===== src/rtl/hazard_ctrl.sv =====
// Pipeline hazard controller: stalls and flushes the 5-stage RV32 pipeline for hazards
// that forwarding cannot cover, and tracks MDU busy time and total stall cycles.
module hazard_ctrl #(
   parameter int CNT_W   = 32,
   parameter int MDU_MAX = 64
) (
   input  logic             clk,
   input  logic             rst,
   input  logic [4:0]       AA,
   input  logic [4:0]       BA,
   input  logic             useA,
   input  logic             useB,
   input  logic             BR,
   input  logic             br_taken,
   input  logic             ID_EX_RW,
   input  logic             ID_EX_MR,
   input  logic [4:0]       ID_EX_DA,
   input  logic             EX_MEM_MR,
   input  logic [4:0]       EX_MEM_DA,
   input  logic             mdu_start,
   input  logic             mdu_done,
   input  logic             mem_req,
   input  logic             mem_ready,
   output logic             pc_en,
   output logic             if_id_en,
   output logic             id_ex_en,
   output logic             ex_mem_en,
   output logic             if_id_flush,
   output logic             id_ex_flush,
   output logic             ex_mem_flush,
   output logic             mem_wb_flush,
   output logic [1:0]       state,
   output logic             mdu_timeout,
   output logic [CNT_W-1:0] stall_count
);

   localparam logic [1:0] RUN      = 2'd0;
   localparam logic [1:0] MDU_BUSY = 2'd1;
   localparam logic [1:0] MEM_WAIT = 2'd2;

   localparam int             MC_W    = $clog2(MDU_MAX + 1);
   localparam logic [MC_W-1:0] MDU_LIM = MC_W'(MDU_MAX);

   logic [1:0]       state_q, state_d;
   logic             done_lat_q, done_lat_d;
   logic [MC_W-1:0]  mdu_cnt_q, mdu_cnt_d;
   logic             mdu_timeout_q, mdu_timeout_d;
   logic [CNT_W-1:0] stall_count_q, stall_count_d;

   logic hitA, hitB, matchEx, matchMem;
   logic lu, bex, bld, idstall, memw, mdub;

   // x0 is hard-wired zero, so a destination of x0 never creates a dependency
   always_comb begin
      hitA     = useA & (AA != 5'd0);
      hitB     = useB & (BA != 5'd0);
      matchEx  = (hitA & (ID_EX_DA == AA)) | (hitB & (ID_EX_DA == BA));
      matchMem = (hitA & (EX_MEM_DA == AA)) | (hitB & (EX_MEM_DA == BA));
      lu       = ID_EX_MR & matchEx;
      bex      = BR & ID_EX_RW & matchEx;
      bld      = BR & EX_MEM_MR & matchMem;
      idstall  = lu | bex | bld;
      memw     = mem_req & ~mem_ready;
      mdub     = ((state_q == MDU_BUSY) | mdu_start) & ~(mdu_done | done_lat_q);
   end

   always_comb begin
      pc_en        = 1'b1;
      if_id_en     = 1'b1;
      id_ex_en     = 1'b1;
      ex_mem_en    = 1'b1;
      if_id_flush  = 1'b0;
      id_ex_flush  = 1'b0;
      ex_mem_flush = 1'b0;
      mem_wb_flush = 1'b0;
      if (!rst) begin
         if (memw) begin
            pc_en        = 1'b0;
            if_id_en     = 1'b0;
            id_ex_en     = 1'b0;
            ex_mem_en    = 1'b0;
            mem_wb_flush = 1'b1;
         end else if (mdub) begin
            pc_en        = 1'b0;
            if_id_en     = 1'b0;
            id_ex_en     = 1'b0;
            ex_mem_flush = 1'b1;
         end else if (idstall) begin
            // branch operands are stale here, so a taken resolution is not trusted
            pc_en       = 1'b0;
            if_id_en    = 1'b0;
            id_ex_flush = 1'b1;
         end else if (br_taken) begin
            if_id_flush = 1'b1;
         end
      end
   end

   always_comb begin
      state_d = state_q;
      case (state_q)
         RUN: begin
            if (memw)                        state_d = MEM_WAIT;
            else if (mdu_start && !mdu_done) state_d = MDU_BUSY;
         end
         MEM_WAIT: begin
            if (!memw) state_d = mdub ? MDU_BUSY : RUN;
         end
         MDU_BUSY: begin
            if (memw)                        state_d = MEM_WAIT;
            else if (mdu_done || done_lat_q) state_d = RUN;
         end
         default: state_d = RUN;
      endcase
   end

   // a done pulse seen during a memory wait is held until the wait releases
   always_comb begin
      done_lat_d    = memw ? (done_lat_q | mdu_done) : 1'b0;
      mdu_cnt_d     = '0;
      mdu_timeout_d = mdu_timeout_q;
      if ((state_q == MDU_BUSY) && (state_d == MDU_BUSY)) begin
         mdu_cnt_d     = (mdu_cnt_q == MDU_LIM) ? mdu_cnt_q : mdu_cnt_q + MC_W'(1);
         mdu_timeout_d = mdu_timeout_q | (mdu_cnt_d == MDU_LIM);
      end
      stall_count_d = stall_count_q;
      if (!pc_en && (stall_count_q != {CNT_W{1'b1}}))
         stall_count_d = stall_count_q + CNT_W'(1);
   end

   always_ff @(posedge clk) begin
      if (rst) begin
         state_q       <= RUN;
         done_lat_q    <= 1'b0;
         mdu_cnt_q     <= '0;
         mdu_timeout_q <= 1'b0;
         stall_count_q <= '0;
      end else begin
         state_q       <= state_d;
         done_lat_q    <= done_lat_d;
         mdu_cnt_q     <= mdu_cnt_d;
         mdu_timeout_q <= mdu_timeout_d;
         stall_count_q <= stall_count_d;
      end
   end

   assign state       = state_q;
   assign mdu_timeout = mdu_timeout_q;
   assign stall_count = stall_count_q;

endmodule


===== config.mk =====
export PLATFORM = ihp-sg13g2
export DESIGN_NAME = hazard_ctrl
export DESIGN_NICKNAME = d
export VERILOG_FILES = /design/src/rtl/hazard_ctrl.sv
export SDC_FILE = /design/constraint.sdc
export NUM_CORES = 1
export LEC_CHECK = 0
export ABC_CLOCK_PERIOD_IN_PS = 3400
export BUFFER_PORTS_ARGS = -buffer_cell sg13g2_buf_2
export CAP_MARGIN = 20
export CORE_ASPECT_RATIO = 2
export CORE_MARGIN = 20
export CORE_UTILIZATION = 30
export CTS_CLUSTER_DIAMETER = 150
export DETAILED_ROUTE_END_ITERATION = 16
export RECOVER_POWER = 100
export SYNTH_ARGS = -nofsm -noshare
export SYNTH_HDL_FRONTEND = slang
export SYNTH_SLANG_ARGS = --single-unit
export TNS_END_PERCENT = 1

===== constraint.sdc =====
create_clock -name clk -period 3.4 [get_ports clk]
set_clock_uncertainty 0.15 [all_clocks]
set_input_delay 0.34 -clock clk [delete_from_list [all_inputs] [get_ports clk]]
set_output_delay 0.34 -clock clk [all_outputs]
set_load 0.02 [all_outputs]

Yosys cells after proc, flatten, opt, wreduce, memory -nomap -nowiden

Index checks and enable logic that the tools add are counted.

Register bits after elaboration: 43
Output and inout port bits: 43
Bits of input ports: 33

Add/sub/neg operators: 2
Reduce and logical (&&, ||, !) cells: 11
Equal/unequal tests: 10
Muxes and demuxes: 31
Bitwise gates (word level): 24

Operators by type and width:

| cell                  | count |
|---|---|
| $add 32x1->32 const B | 1 |
| $ne 32x32->1 const B  | 1 |
| $mux 1                | 24 |
| $eq 5x5->1            | 4 |
| $eq 7x7->1 const B    | 2 |
| $and 1x1->1           | 13 |
| $mux 2                | 5 |
| $reduce_bool 5->1     | 2 |
| $add 7x1->7 const B   | 1 |
| $mux 7                | 1 |
| $or 1x1->1            | 7 |
| $pmux 2 s3            | 1 |
| $eq 2x1->1 const B    | 2 |
| $not 1->1             | 4 |
| $reduce_or 2->1       | 2 |
| $logic_and 1x1->1     | 3 |
| $eq 2x2->1 const B    | 1 |
| $logic_not 1->1       | 2 |
| $logic_not 2->1       | 1 |
| $logic_or 1x1->1      | 1 |

Depth between registers and ports, before layout

Word-level depth: 13
Depth in mapped cells: 11

Worst setup path before layout

OpenSTA, ideal clock, no wires.

Path kind: input -> output
Start: in AA[4]
End: out pc_en
Arrival time: 1.428 ns
Cell stages on the path: 9
Setup slack: 1.482 ns
Data required time: 2.910 ns
Cells stage by stage: xor2_1 -> nor4_1 -> nand4_1 -> a21oi_1 -> nor3_1 -> buf_2 -> buf_1 -> or2_1 -> buf_1

Word-level cells in the longest chain between the ends: 11
Elaborated cells on any way between the ends: 17
Those cells by class: eq/ne (2); mux (4); bitwise (10); reduce/logical (1)

RTL lines:

| what                           | line   | source |
|---|---|---|
| start: declaration             | 9      | `input logic [4:0] AA,` |
| $reduce_bool 5->1              | 55     | `hitA = useA & (AA != 5'd0);` |
| $and 1x1->1                    | 55     |  |
| $and 1x1->1                    | 57     | `matchEx = (hitA & (ID_EX_DA == AA)) \| (hitB & (ID_EX_DA == BA));` |
| $or 1x1->1                     | 57     |  |
| $and 1x1->1 (on tied branches) | 59, 60 |  |
| $or 1x1->1                     | 62     | `idstall = lu \| bex \| bld;` |
| $or 1x1->1 (*)                 | 62     |  |
| $mux 1 (*) (4 in series)       | -      |  |
| end: declaration               | 24     | `output logic pc_en,` |

Every way passes the cells marked *; elsewhere a longest branch is shown, timed or not.

Worst setup path after layout

Start: reg stall_count_q[6] (netlist: stall_count[6])
End: reg stall_count_q[19] (netlist: stall_count[19])

Word-level cells in the longest chain between the ends: 2
Elaborated cells on any way between the ends: 3
Those cells by class: add/sub (1); eq/ne (1); reduce/logical (1)

RTL lines:

| what                                                                  | line | source |
|---|---|---|
| start: declaration                                                    | 48   | `logic [CNT_W-1:0] stall_count_q, stall_count_d;` |
| start signal: assignment                                              | 143  | `stall_count_q <= stall_count_d;` |
| parallel branches: the longest is 2 deep, another holds $add 32x1->32 | -    |  |

Parallel ways; which one is timed is not known.
A chain may end at the register's enable or synchronous reset.

==> results by group <==
Worst setup path
  • CP Depth: 8
  • Critical Path AT: between 2 and 2.5 ns
  • Worst r2r path cells: 8
  • Crit-path cells: nand4_1 > nor4_1 > and4_1 > nand4_1 > buf_1 > nand3_1 > nor3_1 > mux2_1
  • CP Capture Type: flip-flop
  • CP peak stage delay: roughly 0.31 ns
  • R2r setup slk: 1.16 ns
  • Largest delay share family, worst path: simple AND/OR/NAND/NOR gates
  • Reg-to-Reg Start: stall_count[6]
  • CP required: roughly 3.3 ns
  • CP dominant cell by count: nand4_1
  • Critical Path Start Type: flip-flop
  • CP Max Fanout: 8
  • Crit path buf inv count: 1
  • Slowest CP cell: nand4_1
  • WS Path Type: reg -> reg
  • Reg-to-Reg End: stall_count[19]

STA
  • Final setup margin: roughly 1.2 ns
  • Final setup violation count: 0
  • Max Freq: around 450 MHz
  • Worst Max-Slew Pin Slew: 0.360 ns
  • Pins over their slew limit: 0
  • Crit path time final: 2.24 ns
  • Max-fanout violation count: 0
  • WHS: about 0.14 ns
  • Final Hold Fails: 0
  • Setup Total Neg Slack: 0 ns
  • RSZ-0062 raised after global routing: no
  • Rel. slew slack: 0.857
  • Period Utilization, post-route: 0.658

CTS
  • Clk root buf: buf_8
  • CTS clk-pin slew, worst paths: 0.03 ns
  • Setup repair bufs after CTS: 0
  • Skew-Pair Late Insertion Delay: 0.18 ns
  • Clock Path Buffers: 2
  • # hold bufs at CTS: 0
  • Clock tree sinks: 43
  • H-tree depth: 3
  • Gates resized, CTS repair: 0
  • CTS buffer count: 9
  • CTS tree: built

GRT
  • Largest net degree at the start of global routing: 9
  • Total Routing Usage GR: 0.0550
  • GRT overflow: 0
  • First-pass GRT wire length: 16600 um
  • Number of global-route vias before repair: 2430
  • Initial antenna violation count: 0

Synthesis
  • Netlist cell types: 32
  • Synthesized area: roughly 4800 um^2
  • Syn. warnings: 1
  • Cells after synthesis: between 300 and 400
  • Flops & latches, synth: 43
  • Seq/Total Area, Yosys: 0.438
  • Synth Area per Inst: roughly 16 um^2

Status
  • Run status: finished clean

Route
  • Post-DRT Antenna Nets: 0
  • WL Metal4: approximately 330 um
  • Via Count: around 2500
  • Vias/cell: around 5.7
  • Metal3 Wirelength: around 4200 um
  • WL final: roughly 11000 um
  • Pre-Repair DR Iteration Count: 4
  • Metal2 wire length: 6330 um
  • Drt initial violations: around 220
  • DRC viols: 0
  • WL per Instance: around 25 um

Power and ir drop
  • PwrDens: between 150 and 200 nW/um^2
  • Pwr Total: 0.00111 W
  • Worst VDD drop: approximately 0.0021 V
  • Leak pwr: 615 nW

Finish
  • Area Overhead vs Synth: 22.4%
  • Most frequent cells in the layout: buf_1, dfrbpq_1, tiehi
  • Share of cells above drive strength 1: 0.0984
  • ANT cells: 0
  • Final #Nets: roughly 470
  • Commonest non-fill, non-tap cell in the layout: buf_1
  • Fillers: roughly 1000

Die
  • Die X: approximately 130 um
  • Tapcells inserted: 0
  • I/O pin total: 76
  • Die Ht: 219 um
  • Core Rows: 46
  • Initial Utilization: 0.310
  • Die ar.: about 28000 um^2
  • Core Region: around 16000 um^2

Placement
  • Pre-CTS setup slack: roughly 1.2 ns
  • Number of port buffers: 75
  • Hpwl dp: roughly 9000 um
  • GP Congestion: roughly 0.50

Min path
  • Hold EP: mdu_timeout
  • Min-Delay Path Class: reg -> reg
  • Worst Min Path Start: mdu_timeout
  • Worst hold stages: 2

Run
  • Max-cap violation count: 0
==> flip-flops by register name, summed over array words and instances, names as in the netlist <==
signal / flops
stall_count: 32
mdu_timeout: 1
done_lat_q: 1
mdu_cnt_q: 7
state: 2
==> synthesized netlist by cell type <==
| cell type | number | area share |
|---|---|---|
| nand4_1 | 15 | 0.034 |
| nand3b_1 | 2 | 0.0053 |
| and2_1 | 3 | 0.0057 |
| nand3_1 | 14 | 0.026 |
| xor2_1 | 16 | 0.048 |
| or3_2 | 2 | 0.0060 |
| buf_4 | 2 | 0.0060 |
| buf_1 | 11 | 0.017 |
| nor4_2 | 1 | 0.0045 |
| buf_8 | 2 | 0.0098 |
| or3_1 | 16 | 0.042 |
| nor3_1 | 16 | 0.030 |
| mux2_1 | 12 | 0.045 |
| nor4_1 | 7 | 0.016 |
| o21ai_1 | 24 | 0.045 |
| nor3_2 | 1 | 0.0034 |
| dfrbpq_1 | 43 | 0.44 |
| nand2_1 | 14 | 0.021 |
| nor2b_1 | 10 | 0.019 |
| a22oi_1 | 1 | 0.0023 |
| or4_1 | 2 | 0.0060 |
| nand2b_1 | 2 | 0.0038 |
| inv_1 | 15 | 0.017 |
| tiehi | 1 | 0.0015 |
| or4_2 | 1 | 0.0034 |
| xnor2_1 | 9 | 0.027 |
| nor2_1 | 26 | 0.039 |
| a21oi_1 | 26 | 0.049 |
| or2_1 | 2 | 0.0038 |
| nand2_2 | 2 | 0.0045 |
| buf_2 | 2 | 0.0038 |
| and4_1 | 5 | 0.015 |
==> cell families (layout without fill, tap and decap cells) <==
logic type      after synthesis  in the layout  synth area share
simple gates                141            141             0.290
compound gates               51             51            0.0966
flops                        43             43             0.438
buf+inv                      32            122            0.0532
xor+xnor                     25             25            0.0755
mux                          12             12            0.0453
other cells                   1             43           0.00151
==> worst min-delay path, stage by stage, from the launching register on <==
cell and delay (ns):
dfrbpq_1 0.17, inv_1 0.03, a21oi_1 0.05
==> per-stage QoR <==
stage | area (um^2) | cells | util
floorplan | 5110 | 347 | -
global placement | 5750 | 423 | 0.370
detailed placement | 5750 | 423 | 0.370
CTS | 5990 | 437 | 0.386
global route | 5880 | 437 | 0.379
finish | 5880 | 437 | 0.379
==> layout make-up <==
| class | instances | area [um^2] | area share |
|---|---|---|---|
| inverters | 15 | 81.6 | 0.0139 |
| flip-flops and latches | 43 | 2110 | 0.358 |
| multi-input cells | 229 | 2410 | 0.410 |
| repair buffers | 93 | 731 | 0.124 |
| clock inverters | 5 | 27.2 | 0.00463 |
| tie cells | 43 | 312 | 0.0531 |
| clock buffers | 9 | 212 | 0.0361 |
==> where the power goes <==
part | internal, W | switching (W)
Combinational | 0.0000298 | 0.0000502
Sequential | 0.000689 | 0.00000328
Clock | 0.000199 | 0.000134
Total | 0.000918 | 0.000187
==> worst max path at each step <==
stage / startpoint / to / slack [ns]
detailed placement: AA[4] / stall_count[23] / 1.24
finish: stall_count[6] / stall_count[19] / 1.16
global placement: stall_count[6] / stall_count[19] / 1.26
floorplan: AA[4] / pc_en / 1.48
global route: stall_count[6] / stall_count[18] / 0.98
CTS: stall_count[6] / stall_count[19] / 1.20
==> metal layers <==
metal   share of wire  track usage  up-vias
Metal1              -            -     1332
Metal2           0.58        0.153     1119
Metal3           0.39       0.0749       58
Metal4          0.030            0        0
Metal5              0            0        -
(Power assumes the default switching activity.)
